This run uses the ASAP7 PDK with modified .lib files. The gates' delay, capacitance and power values were changed, so the results differ from those of the original ASAP7. The other PDK files (.lef, .gds, wire RC) are unchanged.

--- src/rtl/demux_latch_if.sv ---
// Producer/consumer bundle for the latching demultiplexer.
// Carries the offer handshake, channel registers, acks and drop counter.
interface demux_latch_if #(
    parameter int SELECT_WIDTH = 3,
    parameter int DATA_WIDTH   = 8
);
    localparam int N = 2 ** SELECT_WIDTH;

    logic                    in_valid;
    logic                    in_ready;
    logic [SELECT_WIDTH-1:0] select;
    logic [DATA_WIDTH-1:0]   data;
    logic [N*DATA_WIDTH-1:0] datas;
    logic [N-1:0]            valids;
    logic [N-1:0]            acks;
    logic [7:0]              drop_count;

    modport slave (
        input  in_valid,
        input  select,
        input  data,
        input  acks,
        output in_ready,
        output datas,
        output valids,
        output drop_count
    );

    modport master (
        output in_valid,
        output select,
        output data,
        output acks,
        input  in_ready,
        input  datas,
        input  valids,
        input  drop_count
    );
endinterface

--- src/rtl/demux_latch.sv ---
// Latching demultiplexer: routes each accepted word to one of N channel
// registers, holds it until acked, and counts refused offers.
module demux_latch #(
    parameter int SELECT_WIDTH = 3,
    parameter int DATA_WIDTH   = 8
) (
    input logic           clk,
    input logic           rst_n,
    demux_latch_if.slave  bus
);
    localparam int N = 2 ** SELECT_WIDTH;

    logic [N*DATA_WIDTH-1:0] datas_q, datas_d;
    logic [N-1:0]            valids_q, valids_d;
    logic [7:0]              drop_count_q, drop_count_d;
    logic                    ready;
    logic                    accept;

    // Ready when the target channel is empty or being drained this cycle.
    always_comb begin
        ready  = rst_n & (!valids_q[bus.select] | bus.acks[bus.select]);
        accept = bus.in_valid & ready;
    end

    // Next-state: acks clear flags, an accept loads (and wins over an ack
    // on the same channel), a refusal bumps the saturating drop counter.
    always_comb begin
        datas_d      = datas_q;
        valids_d     = valids_q;
        drop_count_d = drop_count_q;
        for (int k = 0; k < N; k++) begin
            if (valids_q[k] && bus.acks[k]) begin
                valids_d[k] = 1'b0;
            end
        end
        if (accept) begin
            datas_d[int'(bus.select)*DATA_WIDTH +: DATA_WIDTH] = bus.data;
            valids_d[bus.select] = 1'b1;
        end
        if (bus.in_valid && !ready && drop_count_q != 8'hFF) begin
            drop_count_d = drop_count_q + 8'd1;
        end
    end

    // State register with synchronous reset dominating all updates.
    always_ff @(posedge clk) begin
        if (!rst_n) begin
            datas_q      <= '0;
            valids_q     <= '0;
            drop_count_q <= '0;
        end else begin
            datas_q      <= datas_d;
            valids_q     <= valids_d;
            drop_count_q <= drop_count_d;
        end
    end

    assign bus.in_ready   = ready;
    assign bus.datas      = datas_q;
    assign bus.valids     = valids_q;
    assign bus.drop_count = drop_count_q;
endmodule

--- src/flat_wrapper.sv ---
// flat-port wrapper written by rule: the top's interface ports become plain ports
module demux_latch_flat 
#(
    parameter int SELECT_WIDTH = 3,
    parameter int DATA_WIDTH   = 8
)
  (clk, rst_n, bus_in_valid, bus_select, bus_data, bus_acks, bus_in_ready, bus_datas, bus_valids, bus_drop_count);
  demux_latch_if #(.SELECT_WIDTH(SELECT_WIDTH), .DATA_WIDTH(DATA_WIDTH)) bus_i ();
  input logic clk;
  input logic rst_n;
  input wire logic [$bits(bus_i.in_valid)-1:0] bus_in_valid;
  input wire logic [$bits(bus_i.select)-1:0] bus_select;
  input wire logic [$bits(bus_i.data)-1:0] bus_data;
  input wire logic [$bits(bus_i.acks)-1:0] bus_acks;
  output wire logic [$bits(bus_i.in_ready)-1:0] bus_in_ready;
  output wire logic [$bits(bus_i.datas)-1:0] bus_datas;
  output wire logic [$bits(bus_i.valids)-1:0] bus_valids;
  output wire logic [$bits(bus_i.drop_count)-1:0] bus_drop_count;
  assign bus_i.in_valid = bus_in_valid;
  assign bus_i.select = bus_select;
  assign bus_i.data = bus_data;
  assign bus_i.acks = bus_acks;
  assign bus_in_ready = bus_i.in_ready;
  assign bus_datas = bus_i.datas;
  assign bus_valids = bus_i.valids;
  assign bus_drop_count = bus_i.drop_count;
  demux_latch #(.SELECT_WIDTH(SELECT_WIDTH), .DATA_WIDTH(DATA_WIDTH)) u_core (.clk(clk), .rst_n(rst_n), .bus(bus_i));
endmodule
--- config.mk ---
export PLATFORM = asap7
export DESIGN_NAME = demux_latch_flat
export DESIGN_NICKNAME = d
export VERILOG_FILES = /design/src/rtl/demux_latch_if.sv /design/src/rtl/demux_latch.sv /design/src/flat_wrapper.sv
export SDC_FILE = /design/constraint.sdc
export NUM_CORES = 1
export LEC_CHECK = 0
export BUFFER_PORTS_ARGS = -buffer_cell BUFx2_ASAP7_75t_R
export CORE_ASPECT_RATIO = 0.6
export CORE_MARGIN = 1
export CORE_UTILIZATION = 55
export CORNER = TC
export CTS_CLUSTER_SIZE = 20
export DETAILED_ROUTE_END_ITERATION = 8
export GPL_TIMING_DRIVEN = 0
export PLACE_DENSITY = 0.82
export SLEW_MARGIN = 20
export SYNTH_ARGS = -nofsm -noshare
export SYNTH_HDL_FRONTEND = slang
export SYNTH_SLANG_ARGS = --single-unit
export TC_NLDM_LIB_FILES = /design/modified/asap7sc7p5t_AO_RVT_TT_nldm_211120.lib /design/modified/asap7sc7p5t_INVBUF_RVT_TT_nldm_220122.lib /design/modified/asap7sc7p5t_OA_RVT_TT_nldm_211120.lib /design/modified/asap7sc7p5t_SIMPLE_RVT_TT_nldm_211120.lib /design/modified/asap7sc7p5t_SEQ_RVT_TT_nldm_220123.lib
--- constraint.sdc ---
# times in ps, capacitances in fF
create_clock -name clk -period 390 [get_ports clk]
set_input_delay 39 -clock clk [delete_from_list [all_inputs] [get_ports clk]]
set_output_delay 39 -clock clk [all_outputs]
set_load 5 [all_outputs]
--- asap7_excerpts/config.mk ---
# Some lines of asap7/config.mk
# A value set with ?= is a default, which the design's own settings replace.
export DONT_USE_CELLS          = *x1p*_ASAP7* *xp*_ASAP7*
export DONT_USE_CELLS          += SDF* ICG*
export MIN_ROUTING_LAYER       ?= M2
export MIN_CLK_ROUTING_LAYER   ?= M4
export MAX_ROUTING_LAYER       ?= M7
--- asap7_excerpts/tech.lef ---
# Some lines of asap7/lef/asap7_tech_1x_201209.lef
LAYER M1
  TYPE ROUTING ;
  DIRECTION VERTICAL ;
  PITCH 0.036 ;
  WIDTH 0.018 ;
END M1
LAYER M2
  TYPE ROUTING ;
  DIRECTION HORIZONTAL ;
  WIDTH 0.018 ;
  PITCH 0.045 0.036 ;
END M2
LAYER M3
  TYPE ROUTING ;
  DIRECTION VERTICAL ;
  PITCH 0.036 ;
  WIDTH 0.018 ;
END M3
LAYER M4
  TYPE ROUTING ;
  DIRECTION HORIZONTAL ;
  PITCH 0.048 ;
  WIDTH 0.024 ;
END M4
LAYER M5
  TYPE ROUTING ;
  DIRECTION VERTICAL ;
  PITCH 0.048 ;
  WIDTH 0.024 ;
END M5
LAYER M6
  TYPE ROUTING ;
  DIRECTION HORIZONTAL ;
  PITCH 0.064 ;
  WIDTH 0.032 ;
END M6
LAYER M7
  TYPE ROUTING ;
  DIRECTION VERTICAL ;
  PITCH 0.064 ;
  WIDTH 0.032 ;
  TYPE ROUTING ;
  DIRECTION VERTICAL ;
END M7
# Some lines of asap7/lef/asap7sc7p5t_28_R_1x_220121a.lef
SITE asap7sc7p5t
  CLASS CORE ;
  SIZE 0.054 BY 0.270 ;
END asap7sc7p5t
--- asap7_excerpts/setRC.tcl ---
# Some lines of asap7/setRC.tcl
# kohm/um and fF/um, for estimates until the routed wires are extracted.
set_layer_rc -layer M2 -resistance 4.62311E-02 -capacitance 1.84542E-01
set_layer_rc -layer M3 -resistance 3.63251E-02 -capacitance 1.53955E-01
set_layer_rc -layer M4 -resistance 2.03083E-02 -capacitance 1.89434E-01
set_layer_rc -layer M5 -resistance 1.93005E-02 -capacitance 1.71593E-01
set_layer_rc -layer M6 -resistance 1.18619E-02 -capacitance 1.76146E-01
set_layer_rc -layer M7 -resistance 1.25311E-02 -capacitance 1.47030E-01
set_wire_rc -signal -resistance 3.23151E-02 -capacitance 1.73323E-01
set_wire_rc -clock -resistance 5.13971E-02 -capacitance 1.44549E-01
--- asap7_excerpts/modified/cells.lib ---
/* Modified .lib (not the original ASAP7 values) */
/* An excerpt, not the whole library; the values are the modified ones that the flow read. Cells:
   for some kinds of gate, the type with the most instances after synthesis of the first run. Some
   cells of the worst setup path after synthesis of the first run are included. Delay tables are
   given for some arcs of that path, cut to the rows and columns near its slews and loads. Of an
   arc's conditions, only those that set its delay on the path are kept. Further tables are
   examples, with their first few index points only. Units and nominal conditions, the same in each
   file, are given once. Other cells, attributes and tables are omitted. */
/* /design/modified/asap7sc7p5t_AO_RVT_TT_nldm_211120.lib (modified) */
library (asap7sc7p5t_AO_RVT_TT_nldm_211120) {
  delay_model : table_lookup;
  capacitive_load_unit (1,ff);
  leakage_power_unit : "1pW";
  time_unit : "1ps";
  voltage_unit : "1V";
  nom_voltage : 0.7;
  lu_table_template (delay_template_7x7_x1) {
    variable_1 : input_net_transition;
    variable_2 : total_output_net_capacitance;
  }
  cell (AO21x1_ASAP7_75t_R) {
    area : 0.08748;
    leakage_power () {
      value : 101.92;
    }
    pin (Y) {
      direction : output;
      function : "(A1 * A2) + (B)";
      timing () {
        related_pin : "B";
        timing_sense : positive_unate;
        timing_type : combinational;
        when : "(!A1 * A2)";
        cell_fall (delay_template_7x7_x1) {
          index_1 ("10, 20, 40");
          index_2 ("0.72, 1.44");
          values ( \
            "15.6615, 17.828", \
            "17.4784, 19.6305", \
            "20.5486, 22.7733" \
          );
        }
      }
    }
    pin (A1) {
      direction : input;
      capacitance : 0.567145;
    }
    pin (A2) {
      direction : input;
      capacitance : 0.58142;
    }
    pin (B) {
      direction : input;
      capacitance : 0.582152;
    }
  }
  cell (AO221x1_ASAP7_75t_R) {
    area : 0.1458;
    pin (Y) {
      direction : output;
      function : "(A1 * A2) + (B1 * B2) + (C)";
      timing () {
        related_pin : "B2";
        timing_sense : positive_unate;
        timing_type : combinational;
        when : "(A1 * !A2 * B1 * !C)";
        cell_fall (delay_template_7x7_x1) {
          index_1 ("5, 10, 20");
          index_2 ("0.72, 1.44, 2.88");
          values ( \
            "19.5119, 22.0698, 26.292", \
            "20.3965, 22.9493, 27.1754", \
            "22.4214, 24.9784, 29.2039" \
          );
        }
      }
    }
    pin (A1) {
      direction : input;
      capacitance : 0.481348;
    }
    pin (A2) {
      direction : input;
      capacitance : 0.446358;
    }
    pin (B1) {
      direction : input;
      capacitance : 0.528193;
    }
    pin (B2) {
      direction : input;
      capacitance : 0.494653;
    }
    pin (C) {
      direction : input;
      capacitance : 0.491291;
    }
  }
}
/* /design/modified/asap7sc7p5t_INVBUF_RVT_TT_nldm_220122.lib (modified) */
library (asap7sc7p5t_INVBUF_RVT_TT_nldm_211120) {
  lu_table_template (delay_template_7x7_x1) {
    variable_1 : input_net_transition;
    variable_2 : total_output_net_capacitance;
  }
  power_lut_template (power_template_7x7_x1) {
    variable_1 : input_transition_time;
    variable_2 : total_output_net_capacitance;
  }
  cell (BUFx12f_ASAP7_75t_R) {
    area : 0.26244;
    pin (Y) {
      direction : output;
      function : "A";
      timing () {
        related_pin : "A";
        timing_sense : positive_unate;
        timing_type : combinational;
        cell_rise (delay_template_7x7_x1) {
          index_1 ("10, 20");
          index_2 ("5.76, 11.52, 23.04");
          values ( \
            "14.4168, 16.615, 20.4412", \
            "17.1649, 19.3525, 23.1815" \
          );
        }
      }
    }
    pin (A) {
      direction : input;
      capacitance : 1.89773;
    }
  }
  cell (BUFx2_ASAP7_75t_R) {
    area : 0.0729;
    leakage_power () {
      value : 188.268;
    }
    pin (Y) {
      direction : output;
      function : "A";
    }
    pin (A) {
      direction : input;
      capacitance : 0.432766;
    }
  }
  cell (BUFx6f_ASAP7_75t_R) {
    area : 0.1458;
    pin (Y) {
      direction : output;
      function : "A";
      timing () {
        related_pin : "A";
        timing_sense : positive_unate;
        timing_type : combinational;
        cell_fall (delay_template_7x7_x1) {
          index_1 ("5, 10");
          index_2 ("2.88, 5.76, 11.52");
          values ( \
            "13.4774, 15.3887, 18.5845", \
            "15.0329, 16.9458, 20.1481" \
          );
        }
      }
    }
    pin (A) {
      direction : input;
      capacitance : 0.974325;
    }
  }
  cell (INVx1_ASAP7_75t_R) {
    area : 0.04374;
    leakage_power () {
      value : 36.8343;
    }
    pin (Y) {
      direction : output;
      function : "!A";
      internal_power () {
        related_pin : "A";
        rise_power (power_template_7x7_x1) {
          index_1 ("5, 10");
          index_2 ("0.72, 1.44, 2.88");
          values ( \
            "0.109418, 0.112281, 0.114215", \
            "0.104613, 0.107314, 0.108141" \
          );
        }
      }
    }
    pin (A) {
      direction : input;
      capacitance : 0.502142;
    }
  }
  cell (INVx8_ASAP7_75t_R) {
    area : 0.1458;
    pin (Y) {
      direction : output;
      function : "!A";
      timing () {
        related_pin : "A";
        timing_sense : negative_unate;
        timing_type : combinational;
        cell_rise (delay_template_7x7_x1) {
          index_1 ("10, 20");
          index_2 ("5.76, 11.52");
          values ( \
            "7.96213, 10.703", \
            "10.476, 14.02" \
          );
        }
      }
    }
    pin (A) {
      direction : input;
      capacitance : 3.73456;
    }
  }
}
/* /design/modified/asap7sc7p5t_OA_RVT_TT_nldm_211120.lib (modified) */
library (asap7sc7p5t_OA_RVT_TT_nldm_211120) {
  lu_table_template (delay_template_7x7_x1) {
    variable_1 : input_net_transition;
    variable_2 : total_output_net_capacitance;
  }
  cell (OA211x2_ASAP7_75t_R) {
    area : 0.11664;
    pin (Y) {
      direction : output;
      function : "(A1 * B * C) + (A2 * B * C)";
      timing () {
        related_pin : "A2";
        timing_sense : positive_unate;
        timing_type : combinational;
        cell_fall (delay_template_7x7_x1) {
          index_1 ("5, 10");
          index_2 ("1.44, 2.88");
          values ( \
            "25.2462, 28.4226", \
            "26.3096, 29.4765" \
          );
        }
      }
    }
    pin (A1) {
      direction : input;
      capacitance : 0.429521;
    }
    pin (A2) {
      direction : input;
      capacitance : 0.454879;
    }
    pin (B) {
      direction : input;
      capacitance : 0.346555;
    }
    pin (C) {
      direction : input;
      capacitance : 0.35592;
    }
  }
  cell (OA21x2_ASAP7_75t_R) {
    area : 0.10206;
    leakage_power () {
      value : 232.947;
    }
    pin (Y) {
      direction : output;
      function : "(A1 * B) + (A2 * B)";
    }
    pin (A1) {
      direction : input;
      capacitance : 0.488122;
    }
    pin (A2) {
      direction : input;
      capacitance : 0.514704;
    }
    pin (B) {
      direction : input;
      capacitance : 0.503936;
    }
  }
}
/* /design/modified/asap7sc7p5t_SIMPLE_RVT_TT_nldm_211120.lib (modified) */
library (asap7sc7p5t_SIMPLE_RVT_TT_nldm_211120) {
  lu_table_template (delay_template_7x7_x1) {
    variable_1 : input_net_transition;
    variable_2 : total_output_net_capacitance;
  }
  power_lut_template (power_template_7x7_x1) {
    variable_1 : input_transition_time;
    variable_2 : total_output_net_capacitance;
  }
  cell (AND2x2_ASAP7_75t_R) {
    area : 0.08748;
    leakage_power () {
      value : 107.846;
    }
    pin (Y) {
      direction : output;
      function : "(A * B)";
      timing () {
        related_pin : "A";
        timing_sense : positive_unate;
        timing_type : combinational;
        cell_rise (delay_template_7x7_x1) {
          index_1 ("5, 10, 20");
          index_2 ("1.44, 2.88, 5.76");
          values ( \
            "11.5767, 13.7115, 17.4204", \
            "12.2984, 14.4267, 18.1499", \
            "13.6737, 15.7984, 19.5121" \
          );
        }
      }
      internal_power () {
        related_pin : "B";
        rise_power (power_template_7x7_x1) {
          index_1 ("5, 10, 20");
          index_2 ("1.44, 2.88, 5.76");
          values ( \
            "0.183852, 0.192175, 0.200698", \
            "0.180301, 0.188533, 0.197251", \
            "0.173904, 0.178682, 0.186285" \
          );
        }
      }
    }
    pin (A) {
      direction : input;
      capacitance : 0.401161;
    }
    pin (B) {
      direction : input;
      capacitance : 0.436847;
    }
  }
  cell (NAND2x2_ASAP7_75t_R) {
    area : 0.1458;
    leakage_power () {
      value : 218.965;
    }
    pin (Y) {
      direction : output;
      function : "(!A) + (!B)";
      timing () {
        related_pin : "A";
        timing_sense : negative_unate;
        timing_type : combinational;
        cell_rise (delay_template_7x7_x1) {
          index_1 ("5, 10");
          index_2 ("1.44, 2.88");
          values ( \
            "10.4111, 13.4775", \
            "12.1215, 15.1462" \
          );
        }
      }
    }
    pin (A) {
      direction : input;
      capacitance : 1.46076;
    }
    pin (B) {
      direction : input;
      capacitance : 1.55004;
    }
  }
  cell (NOR2x1_ASAP7_75t_R) {
    area : 0.08748;
    leakage_power () {
      value : 58.2646;
    }
    pin (Y) {
      direction : output;
      function : "(!A * !B)";
      timing () {
        related_pin : "A";
        timing_sense : negative_unate;
        timing_type : combinational;
        cell_rise (delay_template_7x7_x1) {
          index_1 ("5, 10, 20");
          index_2 ("0.72, 1.44, 2.88");
          values ( \
            "9.78094, 12.7377, 18.5626", \
            "11.3655, 14.3456, 20.2008", \
            "13.8814, 17.1975, 23.0841" \
          );
        }
      }
    }
    pin (A) {
      direction : input;
      capacitance : 0.86117;
    }
    pin (B) {
      direction : input;
      capacitance : 0.874775;
    }
  }
  cell (OR2x2_ASAP7_75t_R) {
    area : 0.08748;
    leakage_power () {
      value : 142.677;
    }
    pin (Y) {
      direction : output;
      function : "(A) + (B)";
      timing () {
        related_pin : "A";
        timing_sense : positive_unate;
        timing_type : combinational;
        cell_rise (delay_template_7x7_x1) {
          index_1 ("5, 10, 20");
          index_2 ("1.44, 2.88");
          values ( \
            "16.0735, 19.0044", \
            "17.6061, 20.5508", \
            "20.5315, 23.4382" \
          );
        }
      }
    }
    pin (A) {
      direction : input;
      capacitance : 0.582725;
    }
    pin (B) {
      direction : input;
      capacitance : 0.598879;
    }
  }
}
/* /design/modified/asap7sc7p5t_SEQ_RVT_TT_nldm_220123.lib (modified) */
library (asap7sc7p5t_SEQ_RVT_TT_nldm_220123) {
  lu_table_template (delay_template_7x7) {
    variable_1 : input_net_transition;
    variable_2 : total_output_net_capacitance;
  }
  power_lut_template (passive_power_template_7x1) {
    variable_1 : input_transition_time;
  }
  cell (DFFHQNx1_ASAP7_75t_R) {
    area : 0.2916;
    leakage_power () {
      value : 163.113;
    }
    pin (QN) {
      direction : output;
      function : "IQN";
      timing () {
        related_pin : "CLK";
        timing_sense : non_unate;
        timing_type : rising_edge;
        cell_rise (delay_template_7x7) {
          index_1 ("5, 10, 20");
          index_2 ("0.72, 1.44");
          values ( \
            "37.9773, 41.9244", \
            "39.3752, 43.3267", \
            "42.0144, 45.967" \
          );
        }
      }
    }
    pin (CLK) {
      direction : input;
      capacitance : 0.498473;
      internal_power () {
        when : "(!D * !QN)";
        fall_power (passive_power_template_7x1) {
          index_1 ("5, 10, 20");
          values ( \
            "0.539407, 0.536181, 0.530636" \
          );
        }
      }
    }
    pin (D) {
      direction : input;
      capacitance : 0.586763;
    }
    ff (IQN,IQNN) {
      clocked_on : "CLK";
      next_state : "!D";
    }
  }
}
# results with the modified .lib
* Cells and area after synthesis of the first run, for the excerpt's cell types *
instances and area
  cell type         number  area of all instances (um^2)
  INVx1             84      3.674
  DFFHQNx1          80      23.328
  AND2x2            69      6.036
  AO21x1            37      3.237
  BUFx2             25      1.822
  OA21x2            11      1.123
  OR2x2             9       0.787
  BUFx6f            7       1.021
  NAND2x2           7       1.021
  OA211x2           6       0.700
  NOR2x1            4       0.350
  BUFx12f           2       0.525
  AO221x1           1       0.146
  INVx8             1       0.146
  other types (17)  136     13.472
  total             479     57.387

* Worst setup path after synthesis of the first run, arc by arc *
Ideal clock, no wire load.

start of the path
  path type = input to output
  input arrival = 39.0 ps

arc by arc
  cell type  arc    edges       input transition (ps)  output load (fF)  arc delay (ps)  output arrival (ps)
  BUFx6f     A->Y   fall->fall  0.0                    5.06              13.4            52.4
  BUFx6f     A->Y   fall->fall  8.9                    4.50              15.8            68.1
  OA211x2    A2->Y  fall->fall  8.3                    0.58              24.1            92.2
  AO21x1     B->Y   fall->fall  10.1                   1.07              16.7            108.9
  AO221x1    B2->Y  fall->fall  8.6                    0.97              21.1            130.0
  BUFx6f     A->Y   fall->fall  9.9                    7.87              18.1            148.1
  INVx8      A->Y   fall->rise  11.6                   7.25              9.1             157.2
  BUFx12f    A->Y   rise->rise  10.7                   13.03             17.3            174.5
  BUFx12f    A->Y   rise->rise  12.9                   9.65              16.7            191.2

at the end point
  arrival time = 191.2 ps
  data required time = 351.0 ps
  setup slack = 159.8 ps

# results with the modified .lib
==> results of run 1 <==
## registers in the layout (all words and copies together) (netlist names)
signal                 flops
u_core.bus.drop_count      8
u_core.bus.datas          64
u_core.bus.valids          8
## worst register-to-register path, stage delays in order (launching register included)
cell and delay (ps):
DFFHQNx1 57, OR5x1 44, OR2x2 27, OR3x1 31, AND5x1 18, AO21x1 14, OA211x2 26, BUFx2 16
## placed cells by master (no fill, tap or decap), drive strengths merged, types with 10 or more instances in the layout
master	Yosys	layout
OA21	11	11
DFFHQN	80	80
AOI21	10	10
AND4	17	17
AND3	56	56
AO21	65	65
INV	86	90
AND2	69	69
NAND2	12	12
BUF	36	146
## kinds of logic after synthesis
kind of cell	share of synthesized area, %
buffers and inverters	12.9
AO/OA/AOI/OAI	17.8
flip-flops	40.7
AND/OR/NAND/NOR	28.6
## worst max-delay path by stage
| stage | start | slack (ps) | end |
|---|---|---|---|
| 2_1_floorplan | bus_select[1] | 160 | bus_in_ready |
| 3_3_place_gp | bus_select[0] | 128 | bus_in_ready |
| 3_5_place_dp | bus_select[0] | 127 | bus_in_ready |
| 4_1_cts | u_core.bus.valids[3] | 84 | bus_in_ready |
| 5_1_grt | u_core.bus.valids[3] | 73 | bus_in_ready |
| 6_report | u_core.bus.valids[3] | 81 | bus_in_ready |
## power by group through the flow
stage          Sequential, mW  Combinational [mW]  Clock [mW]
2_1_floorplan           0.245              0.0533           0
6_report                0.235              0.0737       0.208
3_5_place_dp            0.245              0.0735           0
5_1_grt                 0.235              0.0763       0.214
4_1_cts                 0.235              0.0736       0.208
3_3_place_gp            0.245              0.0728           0
## per-layer routing
layer | track usage [%] | part of all wire [%] | vias to the layer above
M7 | 0 | 0 | -
M6 | 0 | 0 | 0
M5 | 2.21 | 2.7 | 0
M4 | 4.89 | 14 | 56
M3 | 19.0 | 43 | 343
M2 | 25.5 | 39 | 2318
M1 | - | - | 1759
## layout make-up
| type | instances | share of cell area, % |
|---|---|---|
| Buffer | 36 | 5.17 |
| Clock buffer | 11 | 2.28 |
| Clock inverter | 5 | 0.894 |
| Inverter | 86 | 5.66 |
| Multi-Input combinational cell | 277 | 38.9 |
| Sequential cell | 80 | 34.1 |
| Tap cell | 58 | 2.47 |
| Timing Repair Buffer | 99 | 10.5 |
==> run metrics, run 1 <==
Final Core Density between 60% and 70%; chip height ~9.9 µm; r2r endpoint u_core.bus.drop_count[4]; CP endpoint kind primary output; Worst Skew 3.43 ps; Worst-Skew Late Latency 53 ps; final instance area 68.5 µm²; Sw Pwr 0.130 mW; Hold Buf Count CTS 0; R2R cell count 7; max cap viols 0; Register Area between 20 and 25 µm²; Routed M2 length 506 µm; Worst-path clk slew 23 ps; most frequent CP cell BUFx12f; post_cts resized 0; worst-path fanout max 10; Finished Layout Cells 652; Cells after Synth 479; Root Driver BUFx4; clock share of power 40.2%; internal power 0.386 mW; FF-to-FF Start u_core.bus.drop_count[1]; Vias about 4,500; Sw Share 25.2%; WL M3 ~560 µm; Max clock buf depth 2; drt total wl 1.28 mm; Area after DPL 66.3 µm²; cell family with most CP delay buffers and inverters; Post-Route Setup TNS 0 ps; PnR worst setup slack 81.2 ps; Initial Utilization 55.9%; hold slack around 6 ps; Crit path arrival time 270 ps; Synth Net Count about 500; routed wl M4 184 µm; Logic pwr share 14.3%; Mean Syn Cell Area 0.120 µm²; Pwr Total 0.517 mW; unrepaired setup endpoints after global routing false; Critical Path Max Stage Delay 49 ps; boundary pin count 103; final worst path period share between 70% and 80%; Layout Nets 611; first-pass GRT wire length around 2.0 mm; drt pass-1 iters 3; hpwl dp 965 µm; Levels on crit path 9; crit start category register; PD cells 7550 nW/µm²; vias in the first global route between 4,000 and 5,000; Final ANT Viol Nets 0; Yosys cell types 31; post-CTS setup repair buffer count 0; LEAKAGE 69.3 nW; slowest library cell on the worst path DFFHQNx1; DR iter-0 viols 71; DIE WIDTH roughly 15 µm; global-route usage over all layers about a tenth; status finished clean; count leader, synth INVx1; Mapped Area 57.4 µm²; YS warnings 1; pin slew with the least headroom to its limit a little over 60 ps; post-synth top area cell DFFHQNx1; required time of the critical path 351 ps; CTS tree built; multi-input logic area approximately 27 µm²; top post-synthesis cells by area DFFHQNx1 41%, AND2x2 11%, AND3x1 8.5%; gr ovfl total 0; most frequent cells after synthesis 84 x INVx1, 80 x DFFHQNx1, 69 x AND2x2; die footprint between 150 and 200 µm²; Post-Place Worst Slack ~130 ps; htree depth 3; Max IR drop VDD 2.53 mV; hold path depth 3; Critical path buffers and inverters 5; Area Growth Syn to Fin 19.3%; Num CTS Buffers 9; Sink Count 80; hold crit path type in -> reg; Cell Chain, Critical Path NAND2x1 -> OA211x2 -> AO21x1 -> AO221x1 -> BUFx6f -> INVx8 -> BUFx12f -> BUFx12f -> BUFx2; Hold Path End u_core.bus.valids[6]; Cells after DPL 636; Async SR Flop Fraction 0%; DRC violations left 0; hold_sp bus_acks[6]; Final Hold Fails 0; fin crit period 309 ps; Inserted Diodes 0; vias per inst between 6 and 7; critical path class reg -> out; FILL cells 567; Flop pwr share between 40% and 50%; final setup fails 0; FF+latch count, synth 80; sequential area share after synthesis around two fifths; Rel. slew slack 80.9%; Cell Rows 29; DR WL/cell about 2.0 µm; Reg2Reg Setup Slack roughly 160 ps; Slew Viols, Final 0; largest net degree at the start of global routing 14; achievable frequency 3240 MHz; Core Area 103 µm²; Synth top area share approximately two fifths; RePlAce Congestion 0.562; Main synth FF type DFFHQNx1; share of layout cells above drive strength 1 47.6%; I/O Buffers 99
Note: power is estimated with default switching activity, not from simulation.
==> run 2, diff against run 1 <==
CORE_UTILIZATION = 50   (was 55)
PLACE_DENSITY = 0.79   (was 0.82)
clock period = 280 ps   (was 390 ps; I/O delays follow)
# results with the modified .lib
==> run 2 against run 1 <==
Compared with the run above:
- worst setup slack lost 68 ps
- clock skew rose by 0.25 ps
- count of clock-buffer cells in the layout increased by 1
- final cell count up 2.8%
- cell area is 2.3% higher
- combinational power rose by 47%
- sequential power rose by 40%
- routed wire length increased by 3.7%
- register-to-register slack got worse by 120 ps
- critical path depth is 1 lower
- via count grew 1.6%
- global-route usage fell by 0.82 points
- largest power group is now the clock network
==> run metrics, run 2 (synthesis gave the netlist of run 1 again) <==
status finished clean; vias in the first global route 4,075 (-1.5%); PD cells 11,400 nW/µm² (+51%); Largest register FFs 64 (unchanged); drt pass-1 iters 3 (unchanged); final worst path period share 95.3%; Worst-Skew Late Latency 53 ps (about the same); Sink Count 80 (unchanged); LEAKAGE 72.8 nW (+5.0%); boundary pin count 103 (unchanged); Crit path arrival time 239 ps (-31 ps); share of layout cells above drive strength 1 49.0% (+1.4 points); critical path class reg -> out; Worst setup startpoint u_core.bus.valids[3]; largest net degree at the start of global routing 18 (+4); Root Driver BUFx4; routed wl M4 184 µm (unchanged); commonest non-fill, non-tap cell in the layout BUFx2; Cell Rows 30 (+3.4%); global-route usage over all layers 9.72% (-0.82 points); hold crit path type in -> reg; Num CTS Buffers 9 (unchanged); Core Area 112 µm² (+8.6%); Rel. slew slack 81.8% (+0.93 points); chip height 10.3 µm (+3.9%); crit path capture bus_in_ready; crit start category register; Routed M2 length 545 µm (+7.7%); die footprint 163 µm² (+8.3%); Max IR drop VDD 4.25 mV (+68%); Post-Route Setup TNS 0 ps (unchanged); Initial Utilization 51.5% (-4.4 points); Final Hold Fails 0 (unchanged); gr ovfl total 0 (unchanged); DR WL/cell 1.99 µm (+0.88%); max cap viols 0 (unchanged); CTS tree built; CP endpoint kind primary output; DRC violations left 0 (unchanged); required time of the critical path 252 ps (-99 ps); Reg2Reg Setup Slack 35 ps (-121 ps); r2r endpoint u_core.bus.datas[50]; pin slew with the least headroom to its limit 58.1 ps (-2.97 ps); Inserted Diodes 0 (unchanged); R2R cell count 10 (+3); DR iter-0 viols 90 (+27%); I/O Buffers 99 (unchanged); Area Growth Syn to Fin 22.1%; FF-to-FF Start u_core.bus.valids[3]; Slew Viols, Final 0 (unchanged); hpwl dp 1.00 mm (+3.9%); Final Core Density 62.8% (-3.8 points); unrepaired setup endpoints after global routing false; vias per inst 6.79 (-1.1%); FILL cells 606 (+6.9%); Worst Skew 3.68 ps (+0.251 ps); Layout Nets 627 (+2.6%); Top Metal Used M5; final setup fails 0 (unchanged); achievable frequency 3750 MHz; Final ANT Viol Nets 0 (unchanged); first-pass GRT wire length 2.03 mm (+1.4%); Vias 4,548 (+1.6%); RePlAce Congestion 0.562 (about the same); drt total wl 1.33 mm (+3.7%); worst-path fanout max 10 (unchanged); htree depth 3 (unchanged); commonest non-fill, non-tap cells in the layout 131 x BUFx2, 85 x INVx1, 80 x DFFHQNx1, 69 x AND2x2, 56 x AND3x1; DIE WIDTH 15.8 µm (+4.2%); Max clock buf depth 2 (unchanged); WL M3 563 µm (+0.90%); fin crit period 267 ps; Worst-path clk slew 23 ps (about the same)
run 2: area by class of cell:
type,instances,area [µm²],share of cell area [%]
Buffer,35,3.28,4.68
Clock buffer,12,2.23,3.18
Clock inverter,4,0.292,0.416
Inverter,86,3.92,5.60
Multi-Input combinational cell,277,26.6,38.0
Sequential cell,80,23.3,33.3
Tap cell,60,1.75,2.50
Timing Repair Buffer,116,8.63,12.3
run 2: metrics by stage:
step / instance area, µm² / hold slack (ps) / total power, mW / setup slack, ps / cells
global placement: 66.4 / 52.5 / 0.443 / 38.9 / 638
global route: 70.1 / 3.14 / 0.815 / 5.17 / 670
finish: 70.1 / 5.10 / 0.801 / 13.3 / 670
detailed placement: 66.4 / 52.5 / 0.444 / 38.7 / 638
CTS: 69.4 / 4.87 / 0.797 / 2.52 / 663
floorplan: 57.4 / 38.1 / 0.415 / 50.3 / 479
run 2: where the power goes:
group,internal [mW],leakage [nW],switching [mW]
Combinational,0.0529,55.6,0.0551
Clock,0.242,4.67,0.123
Sequential,0.325,12.5,0.00245
run 2: critical path: stages (launching register included):
cell	delay, ps
DFFHQNx1	47
NAND2x1	10
OA211x2	27
AO21x1	17
AO221x1	22
BUFx6f	19
INVx11	9
BUFx12f	15
BUFx4f	17
run 2: worst min-delay path by stage:
stage / cells after the start / startpoint / slack, ps / to
floorplan: 2 / bus_data[7] / 38 / u_core.bus.datas[23]
global placement: 2 / u_core.bus.drop_count[7] / 53 / u_core.bus.drop_count[7]
detailed placement: 2 / u_core.bus.drop_count[7] / 53 / u_core.bus.drop_count[7]
CTS: 3 / bus_data[6] / 5 / u_core.bus.datas[54]
global route: 3 / bus_data[6] / 3 / u_core.bus.datas[54]
finish: 3 / bus_data[6] / 5 / u_core.bus.datas[54]
run 2: repair_timing:
action,in CTS,in global routing
gates resized for setup,2,1
pin swaps,0,0
setup buffers,2,7
endpoints found under the hold margin,8,0
hold buffers,8,0
endpoints found under the setup margin,1,1
run 2: metal layers:
layer	up-vias	global-route usage, %
M4	55	4.01
M5	0	2.29
M6	0	0
M1	1791	-
M2	2364	24.9
M7	-	0
M3	338	16.7
==> run 3, diff against run 2 <==
CORE_ASPECT_RATIO = default   (was 0.6)
# results with the modified .lib
==> run 3 against run 2 <==
Compared with the run above:
- count of clock-buffer cells in the layout is 2 higher
- clock power grew 19%
- non-clock buffer count fell by 1
- combinational power is essentially flat
- global-route usage fell by 0.34 points
- sequential power barely moved
- critical endpoint unchanged
- worst hold slack better by 0.62 ps
- die area is 0.86% lower
- sequential share of layout area shrank 0.44 points
- total power up 8.5%
- flip-flop and latch count unchanged
- register-to-register slack is essentially flat
==> run metrics, run 3 (synthesis gave the netlist of run 1 again) <==
status finished clean; Inserted Diodes 0 (unchanged); fin crit period 269 ps (+2.14 ps); htree depth 3 (unchanged); final instance area 71.0 µm² (+1.3%); vias per inst 6.45 (-5.0%); Initial Utilization 51.2% (-0.22 points); M4 Use GR 2.69% (-1.3 points); required time of the critical path 252 ps (about the same); final setup fails 0 (unchanged); GR M3 Demand/Resource 19.1% (+2.4 points); Crit path arrival time 241 ps (+2 ps); vias in the first global route 4,161 (+2.1%); commonest non-fill, non-tap cell in the layout BUFx2; Logic pwr share 12.3% (-1.2 points); Sw Share 20.6% (-1.9 points); hold crit path type in -> reg; WL M3 607 µm (+7.8%); drt pass-1 iters 2 (-1); GRT busiest layer M2; Layout Nets 626 (-0.16%); die footprint 162 µm² (-0.86%); Area after DPL 66.9 µm² (+0.79%); Sw Pwr 0.179 mW (-0.42%); Sink Count 80 (unchanged); max cap viols 0 (unchanged); Register Area 23.3 µm² (unchanged); Vias 4,428 (-2.6%); Core Area 112 µm² (+0.43%); slowest library cell on the worst path DFFHQNx1; achievable frequency 3720 MHz (-0.79%); largest net degree at the start of global routing 18 (unchanged); first-pass GRT wire length 1.97 mm (-3.0%); CP endpoint kind primary output; Final ANT Viol Nets 0 (unchanged); Flop pwr share 37.7% (-3.2 points); Max clock buf depth 2 (unchanged); unrepaired setup endpoints after global routing false; share of layout cells above drive strength 1 49.1% (+0.080 points); CTS tree built; Num CTS Buffers 9 (unchanged); critical path class reg -> out; pin slew with the least headroom to its limit 59.5 ps (+1.44 ps); PD cells 12,200 nW/µm² (+7.1%); Slew Viols, Final 0 (unchanged); Rel. slew slack 81.4% (-0.45 points); Cell Rows 39 (+30%); LEAKAGE 74.0 nW (+1.6%); drt total wl 1.26 mm (-5.3%); routed wl M4 129 µm (-30%); final worst path period share 96.0% (+0.76 points); crit start category register; DR WL/cell 1.83 µm (-7.7%); internal power 0.690 mW (+11%); DRC violations left 0 (unchanged); Largest register FFs 64 (unchanged); commonest non-fill, non-tap cells in the layout 131 x BUFx2, 84 x INVx1, 80 x DFFHQNx1, 69 x AND2x2, 56 x AND3x1; FILL cells 628 (+3.6%); RePlAce Congestion 0.552 (-1.9%); global-route usage over all layers 9.39% (-0.34 points); hold slack 5.72 ps (+0.623 ps); Worst Skew 3.51 ps (-0.166 ps); Critical path buffers and inverters 4 (unchanged); Final Hold Fails 0 (unchanged); Worst-Skew Late Latency 52 ps (about the same); boundary pin count 103 (unchanged); worst-path fanout max 10 (unchanged); I/O Buffers 99 (unchanged); M2 Use GR 20.5% (-4.4 points); chip height 12.7 µm (+23%); Pwr Total 0.869 mW (+8.5%); gr ovfl total 0 (unchanged); multi-input logic area 26.6 µm² (unchanged); DIE WIDTH 12.7 µm (-20%); hpwl dp 922 µm (-8.2%); Max IR drop VDD 8.62 mV (+100%); clock share of power 50.0% (+4.4 points); cell family with most CP delay compound AO/OA/AOI/OAI gates; Routed M2 length 468 µm (-14%); Root Driver BUFx4; Post-Route Setup TNS 0 ps (unchanged); Cell Chain, Critical Path NAND2x1 -> OA211x2 -> AO21x1 -> AO221x1 -> BUFx6f -> INVx11 -> BUFx12f -> BUFx4f; Area Growth Syn to Fin 23.7%; Worst-path clk slew 23 ps (about the same); DR iter-0 viols 120 (+33%); Critical Path Max Stage Delay 48 ps (about the same)
-- run 3: changes by cell type in the layout (fill, tap and decap cells not counted) --
cell,delta
BUFx3,-1
INVx1,-1
INVx5,-1
BUFx10,+1
BUFx24,+1
-- run 3: timing repair --
item / CTS / global route
hold buffers: 8 / 0
gates resized for setup: 2 / 1
hold endpoints to repair: 8 / 0
pin swaps: 0 / 0
gates cloned: 0 / 0
setup buffers: 2 / 6
endpoints found under the setup margin: 1 / 1
-- run 3: path summary, 6_finish.rpt --
kind / startpoint / to / slack [ps] / depth (start not counted)
setup / recovery: u_core.bus.valids[3] / bus_in_ready / 11 / 8
hold / removal: bus_data[6] / u_core.bus.datas[46] / 6 / 3
setup reg to reg: u_core.bus.valids[3] / u_core.bus.datas[31] / 37 / 10
hold reg to reg: u_core.bus.drop_count[5] / u_core.bus.drop_count[5] / 52 / 2
-- run 3: power groups by stage --
stage	clock network, mW	registers [mW]	logic (mW)
finish	0.434	0.328	0.107
global route	0.447	0.328	0.111
CTS	0.436	0.328	0.103
detailed placement	0	0.341	0.102
global placement	0	0.341	0.101
floorplan	0	0.341	0.0742
-- run 3: routing by layer --
layer  vias to the layer above  part of all wire, %
M5                           0                  4.3
M1                        1789                    -
M7                           -                    0
M4                          70                   10
M3                         264                   48
M6                           0                    0
M2                        2305                   37
-- run 3: area by class of cell --
cell class,instances,share of cell area [%]
Multi-Input combinational cell,277,37.5
Sequential cell,80,32.9
Timing Repair Buffer,115,12.0
Inverter,86,5.52
Buffer,35,4.62
Clock buffer,14,4.05
Tap cell,78,3.20
Clock inverter,2,0.205
-- run 3: worst register-to-register path: cells and delay by family (launching register included) --
kind	cells	stage delay [ps]
compound gates	4	82
buf+inv	4	74
flops	1	48
simple gates	2	30
-- run 3: through the flow --
step | util [%] | worst slack [ps] | instances
finish | 63.4 | 11.1 | 687
global route | 63.4 | 3.82 | 687
CTS | 62.9 | 1.46 | 681
detailed placement | 59.7 | 38.1 | 656
global placement | 59.7 | 39.5 | 656
floorplan | - | 50.3 | 479
